===== config.mk =====
export PLATFORM = ihp-sg13g2
export DESIGN_NAME = gpio_in_debounce
export DESIGN_NICKNAME = d
export VERILOG_FILES = /design/src/rtl/gpio_in_debounce.sv
export SDC_FILE = /design/constraint.sdc
export NUM_CORES = 1
export LEC_CHECK = 0
export BUFFER_PORTS_ARGS = -buffer_cell sg13g2_buf_2
export CAP_MARGIN = 20
export CORE_MARGIN = 20
export CORE_UTILIZATION = 55
export CTS_BUF_LIST = sg13g2_buf_4 sg13g2_buf_8
export DETAILED_ROUTE_END_ITERATION = 8
export GPL_ROUTABILITY_DRIVEN = 0
export PLACE_DENSITY = 0.75
export SYNTH_ARGS = -nofsm -noshare
export SYNTH_HDL_FRONTEND = slang
export SYNTH_SLANG_ARGS = --single-unit
export TNS_END_PERCENT = 20

===== constraint.sdc =====
create_clock -name clk50 -period 1.2 [get_ports clk50]
set_input_delay 0 -clock clk50 [delete_from_list [all_inputs] [get_ports clk50]]
set_output_delay 0 -clock clk50 [all_outputs]
set_load 0.02 [all_outputs]

===== src/rtl/gpio_in_debounce.sv =====
// rtl/gpio_in_debounce.sv - synchronised, debounced GPIO inputs with sticky edge flags and read-to-clear port
module gpio_in_debounce #(
    parameter int               WIDTH           = 8,
    parameter int               DEBOUNCE_CYCLES = 500000,
    parameter int               CNT_W           = 20,
    parameter logic [WIDTH-1:0] INIT            = '0
) (
    input  logic             clk50,
    input  logic             rst,
    input  logic [WIDTH-1:0] pins,
    input  logic             rd_en,
    input  logic [1:0]       rd_sel,
    output logic [WIDTH-1:0] rd_data,
    output logic             rd_valid,
    output logic [WIDTH-1:0] level,
    output logic             irq
);

    // Counter value on which a still-differing sample is accepted as the new level.
    localparam logic [CNT_W-1:0] CNT_LAST = CNT_W'(DEBOUNCE_CYCLES - 1);

    localparam logic [1:0] SEL_LEVEL = 2'd0;
    localparam logic [1:0] SEL_RISE  = 2'd1;
    localparam logic [1:0] SEL_FALL  = 2'd2;
    localparam logic [1:0] SEL_ANY   = 2'd3;

    logic [WIDTH-1:0] sync1_q, sync1_d;
    logic [WIDTH-1:0] sync2_q, sync2_d;
    logic [WIDTH-1:0] level_q, level_d;
    logic [CNT_W-1:0] cnt_q [WIDTH];
    logic [CNT_W-1:0] cnt_d [WIDTH];
    logic [WIDTH-1:0] rise_q, rise_d;
    logic [WIDTH-1:0] fall_q, fall_d;
    logic [WIDTH-1:0] rd_data_q, rd_data_d;
    logic             rd_valid_q, rd_valid_d;

    logic [WIDTH-1:0] set_rise;
    logic [WIDTH-1:0] set_fall;
    logic [WIDTH-1:0] clr_rise;
    logic [WIDTH-1:0] clr_fall;
    logic [WIDTH-1:0] sel_val;

    // Two-flop synchroniser; only the second stage is allowed to feed logic.
    always_comb begin
        sync1_d = pins;
        sync2_d = sync1_q;
    end

    // Per-bit debounce: count consecutive samples that disagree with the level,
    // accept the new value on the last count and raise the matching event.
    always_comb begin
        level_d  = level_q;
        set_rise = '0;
        set_fall = '0;
        for (int i = 0; i < WIDTH; i++) begin
            cnt_d[i] = '0;
            if (sync2_q[i] != level_q[i]) begin
                if (cnt_q[i] == CNT_LAST) begin
                    level_d[i] = sync2_q[i];
                    if (sync2_q[i]) begin
                        set_rise[i] = 1'b1;
                    end else begin
                        set_fall[i] = 1'b1;
                    end
                end else begin
                    cnt_d[i] = cnt_q[i] + 1'b1;
                end
            end
        end
    end

    // Read mux and clear masks; a clear only drops bits that were actually returned.
    always_comb begin
        sel_val  = '0;
        clr_rise = '0;
        clr_fall = '0;
        case (rd_sel)
            SEL_LEVEL: sel_val = level_q;
            SEL_RISE: begin
                sel_val  = rise_q;
                clr_rise = rd_en ? rise_q : '0;
            end
            SEL_FALL: begin
                sel_val  = fall_q;
                clr_fall = rd_en ? fall_q : '0;
            end
            SEL_ANY: begin
                sel_val  = rise_q | fall_q;
                clr_rise = rd_en ? rise_q : '0;
                clr_fall = rd_en ? fall_q : '0;
            end
            default: sel_val = '0;
        endcase
    end

    // Sticky flags: a new event at the same edge as a clear wins, so none is lost.
    always_comb begin
        rise_d     = (rise_q & ~clr_rise) | set_rise;
        fall_d     = (fall_q & ~clr_fall) | set_fall;
        rd_data_d  = rd_en ? sel_val : rd_data_q;
        rd_valid_d = rd_en;
    end

    // State registers; reset discards any count in progress without reporting an edge.
    always_ff @(posedge clk50) begin
        if (rst) begin
            sync1_q    <= '0;
            sync2_q    <= '0;
            level_q    <= INIT;
            rise_q     <= '0;
            fall_q     <= '0;
            rd_data_q  <= '0;
            rd_valid_q <= 1'b0;
            for (int i = 0; i < WIDTH; i++) begin
                cnt_q[i] <= '0;
            end
        end else begin
            sync1_q    <= sync1_d;
            sync2_q    <= sync2_d;
            level_q    <= level_d;
            rise_q     <= rise_d;
            fall_q     <= fall_d;
            rd_data_q  <= rd_data_d;
            rd_valid_q <= rd_valid_d;
            for (int i = 0; i < WIDTH; i++) begin
                cnt_q[i] <= cnt_d[i];
            end
        end
    end

    // Outputs come straight from flops; irq is a plain OR of the flag flops.
    always_comb begin
        rd_data  = rd_data_q;
        rd_valid = rd_valid_q;
        level    = level_q;
        irq      = |(rise_q | fall_q);
    end

endmodule


# Word-level counts from Yosys, hierarchy flattened
# Memory sizes are Yosys's and may differ from the RTL's.
# Cells that the tools add are included.
# op_classes
add_sub_neg	8
eq_ne	19
muxes	80
bitwise_logic	15
n_reduce_logical	12
# op_table
op	count
20-bit two-way mux	24
20-bit by 1-bit adder with 20-bit output, second input constant	8
20-bit by 19-bit equality test with 1-bit output, second input constant	8
1-bit two-way mux	51
8-bit two-way mux	4
8-bit case mux with 4 select lines	1
8-bit OR	3
8-bit AND	2
8-bit inverter	2
2-bit AND reduction	8
1-bit inequality test	8
1-bit OR	8
8-bit OR reduction	1
2-bit equality test, second input constant	2
2-bit OR reduction	2
2-bit by 1-bit equality test with 1-bit output, second input constant	1
2-bit logical NOT	1
# word_totals
ff_bits	49
ram_bits	160
input_bits	13
output_inout_bits	18
mem_count	1
# mem_list
memory	depth	width	rd	rd_ports_with_merged_regs	wr	line_no	text
cnt_q	8	20	8	0	8	30	logic [CNT_W-1:0] cnt_q [WIDTH];

# Longest topological paths before layout
# Gate-level depths: netlist of run 1.
# depth
ltp_word	6
ltp_mapped	8
depth_no_buf	4

# Worst setup path before layout of run 1
# No wires, ideal clock.
# synth_timing
path_kind	register to register
start	memory cnt_q[0][0]
end	memory cnt_q[0][16]
setup_time_ns	0.139
t_arrival_ns	1.044
path_slack_ns	0.017
stages_incl_launch_ff	7
period_less_slack_ns	1.183
path_cell_list	dfrbpq_1 buf_2 nand4_1 buf_2 nor4_2 mux2_1 nor4_1
# synth_lines
element	line_no
from (decl)	30

==> run summary, run 1 <==
status - finished, final reports clean
Synth Cell Area - 0.0195 mm^2
max-fanout violation count - 0
NumNets Final - 1,479
drt wl/cell - 19.7 um
Clock Sinks - 209
total CTS buffers - 32
diodes inserted - 0
number of global-route vias before repair - 8,317
Worst Path Arrival - 1.31 ns
clock-pin slew on the worst setup and hold paths - 0.03 ns
die height - 228 um
filler instances - 1,715
Clk pwr share - 27.4%
crit path capture type - flip-flop
CP Class - reg -> reg
Core ar. - 0.0349 mm^2
Setup WS post-layout - 0.00908 ns
max cap viols - 0
final hold viol count - 0
Clock Latency Late Sink - 0.26 ns
Tap Count - 0
Routed Antenna Nets - 0
die width - 228 um
hold depth - 3
H-tree Lvls - 2
gr usage total - 7.36%
Multi-input gate area - 0.00831 mm^2
synth warn - 1
Layout Skew - 0.00602 ns
most used routing layer - Metal2
global routing usage on Metal3 - 10.9%
# rows - 49
Final Max Slew Viols - 0
setup violators final - 0
flops & latches, synth - 209
Cells after Synth - 1,115
fmax - 0.840 GHz
Slew @ Worst Pin - 0.406 ns
Tcrit/Tclk final - 99.2%
initial antenna violation count - 0
pin count of the biggest net entering global routing - 9
RSZ-0062 raised after global routing - true
cell area power density - 589 mW/mm^2
initial drt markers - 405
switch share - 13.7%
Vias/cell - 5.58
gr ovfl total - 0
Comb pwr share - 2.0%
CTS max path bufs - 3
Sw Pwr - 1.84 mW
post-synth cell types - 31
Initial Util - 56.0%
GR Util Metal4 - 0.00846%
syn_area_per_cell - 17.5 um^2
share of cells above drive strength 1 - 8.04%
Setup TNS - 0 ns
DIE AREA - 0.0522 mm^2
IO Port Bufs - 30
fin crit period - 1.19 ns
Reg2Reg Depth - 4
hold crit path type - in -> reg
TritonRoute pass-1 iters - 5
Critical Path Source Type - flip-flop
drt drc - 0
FF+latch area - 0.0103 mm^2
Post-Place Setup Slack - -0.0526 ns
first-pass GRT wire length - 47,800 um
CTS root buffer - buf_8
Pint - 11.6 mW
sequential share of the synthesized area - 52.4%
Flop pwr share - 70.6%
Pleak - 850 nW
max_slew headroom - 83.8%
Max VDD drop - 21.7 mV
dpl hpwl - 21,700 um
CTS tree - built
I/O pin count - 31
grt Metal2 use - 19.5%
Data required, critical path - 1.31 ns
layout overhead on the synthesized area - 16.8%
Via Count - 8,183
Crit Path Max Fanout - 4
detailed-route wire length - 28,800 um
## power by group through the flow
| stage | combinational [mW] | clock [mW] | sequential [mW] |
|---|---|---|---|
| final | 0.270 | 3.68 | 9.49 |
| after global routing | 0.311 | 4.04 | 9.48 |
| after CTS | 0.261 | 3.79 | 9.48 |
| after detailed placement | 0.243 | 0 | 9.58 |
| after global placement | 0.240 | 0 | 9.58 |
| after floorplan | 0.179 | 0 | 9.58 |
## path summary, 6_finish.rpt
kind                 from            to  slack (ns)
max          cnt_q[0][70]  cnt_q[0][77]       0.009
min                   rst     fall_q[4]        0.04
max reg2reg  cnt_q[0][70]  cnt_q[0][77]       0.009
min reg2reg    sync1_q[2]    sync2_q[2]        0.25
## synthesized netlist by cell type (all sizes together)
cell type    n  share of area, %
dfrbpq     209                52
nor3       112               5.2
nor2       111               4.1
xnor2       95               7.1
buf         92               4.5
nor4        83               5.0
inv         46               1.3
nand4       43               2.4
nor2b       40               1.9
nand3       39               1.8
nand2       38               1.4
xor2        29               2.2
and2        26               1.2
a21o        24               1.6
a21oi       23               1.1
and4        23               1.7
mux2        22               2.0
nand2b      17              0.79
or2         10              0.48
o21ai        9              0.42
a22oi        8              0.44
and3         5              0.33
or3          5              0.33
or4          3              0.22
nand3b       2              0.13
tiehi        1             0.037
## critical path, stage by stage (launching register included)
cell	delay, ns
dfrbpq_1	0.21
nand4_1	0.19
nor4_2	0.30
mux2_1	0.22
nor4_1	0.13
## stage by stage
| stage | hold slack [ns] | cell area [um^2] | total power, mW | cells | utilization, % |
|---|---|---|---|---|---|
| final | 0.0424 | 22800 | 13.4 | 1467 | 65.4 |
| after global routing | 0.0424 | 22800 | 13.8 | 1467 | 65.4 |
| after CTS | 0.0329 | 22500 | 13.5 | 1452 | 64.7 |
| after detailed placement | 0.153 | 21500 | 9.82 | 1407 | 61.8 |
| after global placement | 0.155 | 21500 | 9.82 | 1407 | 61.8 |
| after floorplan | 0.0901 | 21000 | 9.76 | 1323 | - |
## area by class of cell
| type | instances | area share [%] |
|---|---|---|
| Multi-Input combinational cell | 767 | 36.4 |
| Sequential cell | 209 | 45.0 |
| Inverter | 46 | 1.10 |
| Clock buffer | 33 | 3.41 |
| Clock inverter | 2 | 0.103 |
| Tie cell | 209 | 6.65 |
| Timing Repair Buffer | 201 | 7.34 |
## logic make-up after synthesis
family,after synthesis,synth area share (%)
compound gates,64,3.49
buf+inv,138,5.73
other cells,1,0.0372
simple gates,557,27.0
flops,209,52.4
xor+xnor,124,9.22
mux,22,2.04
## cell usage in the layout, fill, tap and decap left out, types with 17 or more instances in the layout
master	count
a21o_1	24
a21oi_1	23
and2_1	26
and4_1	19
buf_1	141
buf_2	47
buf_8	35
dfrbpq_1	202
inv_1	47
mux2_1	22
nand2_1	38
nand2b_1	17
nand3_1	39
nand4_1	43
nor2_1	111
nor2b_1	40
nor3_1	112
nor4_1	63
nor4_2	20
tiehi	209
xnor2_1	95
xor2_1	29
## repair_timing
item,4_1_cts,5_1_grt
setup buffers,1,15
hold buffers,9,0
cloned,0,0
setup endpoints to repair,12,137
hold endpoints to repair,11,0
pin swaps,3,21
gates resized for setup,5,26
## registers in the layout, indices dropped and copies added, names as in the netlist
signal,count
rd_data,8
sync1_q,8
sync2_q,8
rd_valid,1
level,8
rise_q,8
fall_q,8
cnt_q,160
## routing by layer
| layer | wire length [um] | part of all wire (%) |
|---|---|---|
| Metal4 | 840 | 2.9 |
| Metal3 | 11600 | 40 |
| Metal2 | 16300 | 57 |
| Metal5 | 23 | 0.080 |
(Power assumes the default switching activity.)
==> run 2: changes to the inputs <==
--- a/config.mk
+++ b/config.mk
@@ -9,7 +9,6 @@
 export CAP_MARGIN = 20
 export CORE_MARGIN = 20
 export CORE_UTILIZATION = 55
-export CTS_BUF_LIST = sg13g2_buf_4 sg13g2_buf_8
 export DETAILED_ROUTE_END_ITERATION = 8
 export GPL_ROUTABILITY_DRIVEN = 0
 export PLACE_DENSITY = 0.75
==> run summary, run 2 (synthesis results as in run 1) <==
status - finished with violations
failing checks - negative setup slack
TritonRoute pass-1 iters - 4
worst r2r src - cnt_q[0][61]
Clock Sinks - 209
Multi-input gate area - 0.00830 mm^2
filler instances - 1,649
initial drt markers - 422
fin crit period - 1.21 ns
die height - 228 um
Setup WS post-layout - -0.00930 ns
diodes inserted - 0
Final Max Slew Viols - 0
Via Count - 8,260
max-fanout violation count - 0
Pint - 13.4 mW
Flop pwr share - 61.2%
max FFs per register - 160
initial antenna violation count - 0
NumNets Final - 1,480
Routed Antenna Nets - 0
Data required, critical path - 1.35 ns
total CTS buffers - 32
DIE AREA - 0.0522 mm^2
CTS max path bufs - 3
FF+latch area - 0.0102 mm^2
Clock Latency Late Sink - 0.30 ns
first-pass GRT wire length - 48,600 um
Top reg by flops - cnt_q
Core Util, Final - 67.3%
max cap viols - 0
CTS tree - built
dpl hpwl - 21,700 um
H-tree Lvls - 2
gr ovfl total - 0
RSZ-0062 raised after global routing - true
cell area power density - 662 mW/mm^2
clock-pin slew on the worst setup and hold paths - 0.03 ns
Max VDD drop - 27.1 mV
Initial Util - 56.0%
Critical Path Source Type - flip-flop
Setup crit start - cnt_q[0][61]
I/O pin count - 31
Layout Skew - 0.00413 ns
Setup TNS - -0.0150 ns
setup violators final - 2
max_slew headroom - 83.4%
Tcrit/Tclk final - 101%
pin count of the biggest net entering global routing - 9
Comb pwr share - 1.8%
number of global-route vias before repair - 8,339
Worst Path Arrival - 1.36 ns
most frequent cells in the layout - 209 x tiehi, 206 x dfrbpq_1, 139 x buf_1
most common cell after layout, fill and taps aside - tiehi
IO Port Bufs - 30
Vias/cell - 5.63
CTS root buffer - buf_8
layout overhead on the synthesized area - 20.1%
detailed-route wire length - 29,400 um
Sw Pwr - 2.15 mW
CP Class - reg -> reg
drt drc - 0
# rows - 49
gr usage total - 7.47%
share of cells above drive strength 1 - 7.90%
die width - 228 um
final hold viol count - 0
hold_sp - rst
fmax - 0.827 GHz
Clk pwr share - 37.0%
Slew @ Worst Pin - 0.416 ns
Core ar. - 0.0349 mm^2
hold crit path type - in -> reg
Pleak - 833 nW
drt wl/cell - 20.0 um
Tap Count - 0
crit path capture type - flip-flop
switch share - 13.9%
Crit Path Max Fanout - 5
[run 2: layer usage]
metal	vias to the layer above	routed length, um	track usage (%)
Metal1	4512	-	-
Metal2	3603	16900	19.9
Metal3	145	11800	11.0
Metal4	0	679	0
Metal5	-	0	0
[run 2: power groups by stage]
stage	logic, mW	clock network [mW]	registers [mW]
final	0.272	5.75	9.50
after global routing	0.313	6.07	9.50
after CTS	0.262	5.84	9.50
after detailed placement	0.243	0	9.58
after global placement	0.240	0	9.58
after floorplan	0.179	0	9.58
[run 2: timing repair]
action	in CTS	in global routing
hold buffers	9	0
setup buffers	1	16
resized for setup	6	23
endpoints found under the hold margin	11	0
setup endpoints to repair	25	138
pin swaps	1	29
[run 2: worst paths after layout]
check	to	slack [ns]	depth (start not counted)
max	cnt_q[0][77]	-0.009	5
min	fall_q[4]	0.01	3
max reg2reg	cnt_q[0][77]	-0.009	5
min reg2reg	sync2_q[2]	0.26	1
[run 2: area by class of cell]
class / instances / share of cell area, %
Tie cell: 209 / 6.47
Inverter: 46 / 1.07
Multi-Input combinational cell: 767 / 35.4
Clock buffer: 34 / 6.11
Sequential cell: 209 / 43.7
Clock inverter: 1 / 0.0232
Timing Repair Buffer: 202 / 7.25
[run 2: critical path, stage by stage, from the launching register on]
cell	delay, ns
dfrbpq_1	0.22
nand4_1	0.19
buf_1	0.12
nor4_2	0.19
mux2_1	0.22
nor4_1	0.13
[run 2: stage by stage]
stage / hold slack (ns) / worst slack, ns / instance area, um^2 / total power [mW] / instances
after floorplan: 0.0901 / 0.0166 / 21000 / 9.76 / 1323
after global placement: 0.155 / 0.0256 / 21500 / 9.82 / 1407
after detailed placement: 0.153 / -0.0526 / 21500 / 9.82 / 1407
after CTS: 0.000874 / -0.0100 / 23200 / 15.6 / 1452
after global routing: 0.0123 / -0.0793 / 23400 / 15.9 / 1468
final: 0.0129 / -0.00930 / 23400 / 15.5 / 1468
==> run 3: changes to the inputs <==
--- a/config.mk
+++ b/config.mk
@@ -5,13 +5,14 @@
 export SDC_FILE = /design/constraint.sdc
 export NUM_CORES = 1
 export LEC_CHECK = 0
+export ABC_AREA = 1
 export BUFFER_PORTS_ARGS = -buffer_cell sg13g2_buf_2
 export CAP_MARGIN = 20
 export CORE_MARGIN = 20
 export CORE_UTILIZATION = 55
 export DETAILED_ROUTE_END_ITERATION = 8
 export GPL_ROUTABILITY_DRIVEN = 0
-export PLACE_DENSITY = 0.75
+export PLACE_DENSITY = 0.76
 export SYNTH_ARGS = -nofsm -noshare
 export SYNTH_HDL_FRONTEND = slang
 export SYNTH_SLANG_ARGS = --single-unit
==> run summary, run 3 <==
TritonRoute pass-1 iters - 4
most common cell in the netlist - dfrbpq_1
r2r setup slk - -0.51 ns
pin count of the biggest net entering global routing - 9
Most Frequent Cell on Critical Path - buf_1
gr ovfl total - 0
most common cell after layout, fill and taps aside - buf_1
Inst Count DP - 1,535
number of global-route vias before repair - 8,342
Slew @ Worst Pin - 0.402 ns
CP Class - reg -> reg
reg2reg end - cnt_q[0][46]
Top reg by flops - cnt_q
total design power - 15.5 mW
non-filler cells, final - 1,677
max cap viols - 0
post-synth cell types - 27
synth warn - 1
Main synth FF type - dfrbpq_1
Final Max Slew Viols - 0
Crit Path Max Fanout - 2
clock-pin slew on the worst setup and hold paths - 0.03 ns
drt wl/cell - 18.0 um
total CTS buffers - 32
Core ar. - 0.0309 mm^2
hold crit path type - in -> reg
hold depth - 4
initial antenna violation count - 0
Finished Cell Area - 0.0240 mm^2
share of cells above drive strength 1 - 18.4%
Synth area leader - dfrbpq_1
Synth top area share - 58.7%
Cells after Synth - 1,075
H-tree Lvls - 2
CTS tree - built
flops & latches, synth - 209
CP max-delay cell - dfrbpq_1
Critical Path Source Type - flip-flop
Via Count - 8,416
Tcrit/Tclk final - 143%
fmax - 0.583 GHz
CP max stage delay - 0.18 ns
Clock Sinks - 209
max_slew headroom - 84.0%
IO Port Bufs - 30
diodes inserted - 0
detailed-route wire length - 30,200 um
NumNets Final - 1,689
Worst Path Arrival - 1.89 ns
first-pass GRT wire length - 49,000 um
RSZ-0062 raised after global routing - true
Synth Cell Area - 0.0175 mm^2
Vias/cell - 5.02
Data required, critical path - 1.37 ns
synth cell count leaders - 209 x dfrbpq_1, 196 x nor2_1, 156 x inv_1
crit path cell chain - nand2_2 -> nor2b_2 -> nand2_2 -> nor2_2 -> nand2_2 -> buf_1 -> buf_1 -> buf_1 -> buf_1 -> buf_1 -> buf_1 -> buf_1 -> buf_1 -> buf_1 -> buf_1 -> buf_1 -> buf_1 -> buf_1 -> inv_2 -> nor2_1 -> nor3_2
layout overhead on the synthesized area - 37.4%
most frequent cells in the layout - 289 x buf_1, 209 x tiehi, 196 x dfrbpq_1
CTS max path bufs - 3
Initial Util - 56.5%
max-fanout violation count - 0
Layout Skew - 0.0118 ns
final hold viol count - 0
cell area power density - 648 mW/mm^2
die height - 218 um
dpl hpwl - 20,500 um
sequential share of the synthesized area - 58.7%
hold_sp - rd_sel[1]
die width - 218 um
I/O pin count - 31
syn_area_per_cell - 16.2 um^2
Placed Area - 0.0210 mm^2
status - finished with violations
failing checks - negative setup slack
Routed Antenna Nets - 0
initial drt markers - 331
Hold Path End - rd_data[0]
Setup TNS - -17.20 ns
drt drc - 0
# rows - 46
Max VDD drop - 7.58 mV
Setup WS post-layout - -0.515 ns
setup violators final - 68
Reg2Reg Depth - 21
DIE AREA - 0.0476 mm^2
Tap Count - 0
fin crit period - 1.71 ns
Area contributors post-synth - dfrbpq_1 59%, nor2_1 8.2%, nor3_1 7.3%
gr usage total - 8.33%
CTS root buffer - buf_8
Pleak - 581 nW
max FFs per register - 160
Clock Latency Late Sink - 0.30 ns
crit path capture type - flip-flop
worst r2r src - cnt_q[0][40]
==> run 3: changes by cell type in the layout (fill, tap and decap cells not counted), sizes merged, moves of 22 or more <==
| cell | delta |
|---|---|
| xor2 | -29 |
| xnor2 | -92 |
| nand4 | -27 |
| a21o | -22 |
| nand2 | +78 |
| inv | +110 |
| and4 | -22 |
| mux2 | -22 |
| nor4 | -62 |
| nor3 | +47 |
| nor2 | +93 |
| buf | +177 |
==> run 3: per-stage QoR <==
step | setup WS [ns] | hold slack [ns] | util, %
after floorplan | -0.352 | 0.0901 | -
after global routing | -0.661 | 0.0624 | 77.6
after detailed placement | -0.351 | 0.153 | 68.0
final | -0.515 | 0.0517 | 77.6
after global placement | -0.251 | 0.154 | 68.0
after CTS | -0.349 | 0.0403 | 76.4
==> run 3: routing by layer <==
metal   vias to the layer above  GRT usage (%)  wire length [um]
Metal2                     3543           23.6             18100
Metal5                        -              0                 0
Metal1                     4669              -                 -
Metal4                        0          0.332              1300
Metal3                      204           10.9             10800
==> run 3: logic make-up (layout without fill, tap and decap cells) <==
family / count (synthesis) / after routing / share of synthesized area, %
and+or+nand+nor: 601 / 601 / 30.6
DFF: 209 / 209 / 58.7
buffers and inverters: 177 / 571 / 5.74
AOI/OAI and AO/OA: 84 / 84 / 4.66
xor gates and xnor gates: 3 / 3 / 0.250
other: 1 / 209 / 0.0416
==> run 3: worst max-delay path: cells and delay by family, from the launching register on <==
kind,cells,cell delay [ns]
buffers and inverters,14,0.91
flip-flops,1,0.18
AND/OR/NAND/NOR,7,0.48
==> run 3: area by class of cell <==
type / count / area (um^2)
clock buffers: 34 / 1430
fillers: 1271 / 6910
tie cells: 209 / 1520
multi-input cells: 688 / 6680
flip-flops and latches: 209 / 10300
repair buffers: 380 / 3180
clock inverters: 1 / 5.44
inverters: 156 / 900
==> run 3: how the worst max path moves through the flow <==
stage | from | to | depth (start not counted)
floorplan | cnt_q[0][21] | cnt_q[0][39] | 15
global placement | cnt_q[0][41] | cnt_q[0][59] | 15
detailed placement | cnt_q[0][41] | cnt_q[0][59] | 14
CTS | cnt_q[0][41] | cnt_q[0][57] | 16
global route | cnt_q[0][40] | cnt_q[0][59] | 17
finish | cnt_q[0][40] | cnt_q[0][46] | 21
==> run 3: power by group <==
part | internal [mW] | switching, mW
Sequential | 9.49 | 0.0161
Combinational | 0.0936 | 0.194
Clock | 3.80 | 1.95
Total | 13.4 | 2.16
==> run 3: what timing repair did <==
item,CTS,global route
hold buffers,10,0
cloned,0,0
setup endpoints to repair,96,169
hold endpoints to repair,13,0
setup buffers,112,29
gates resized for setup,46,110
pin swaps,23,36
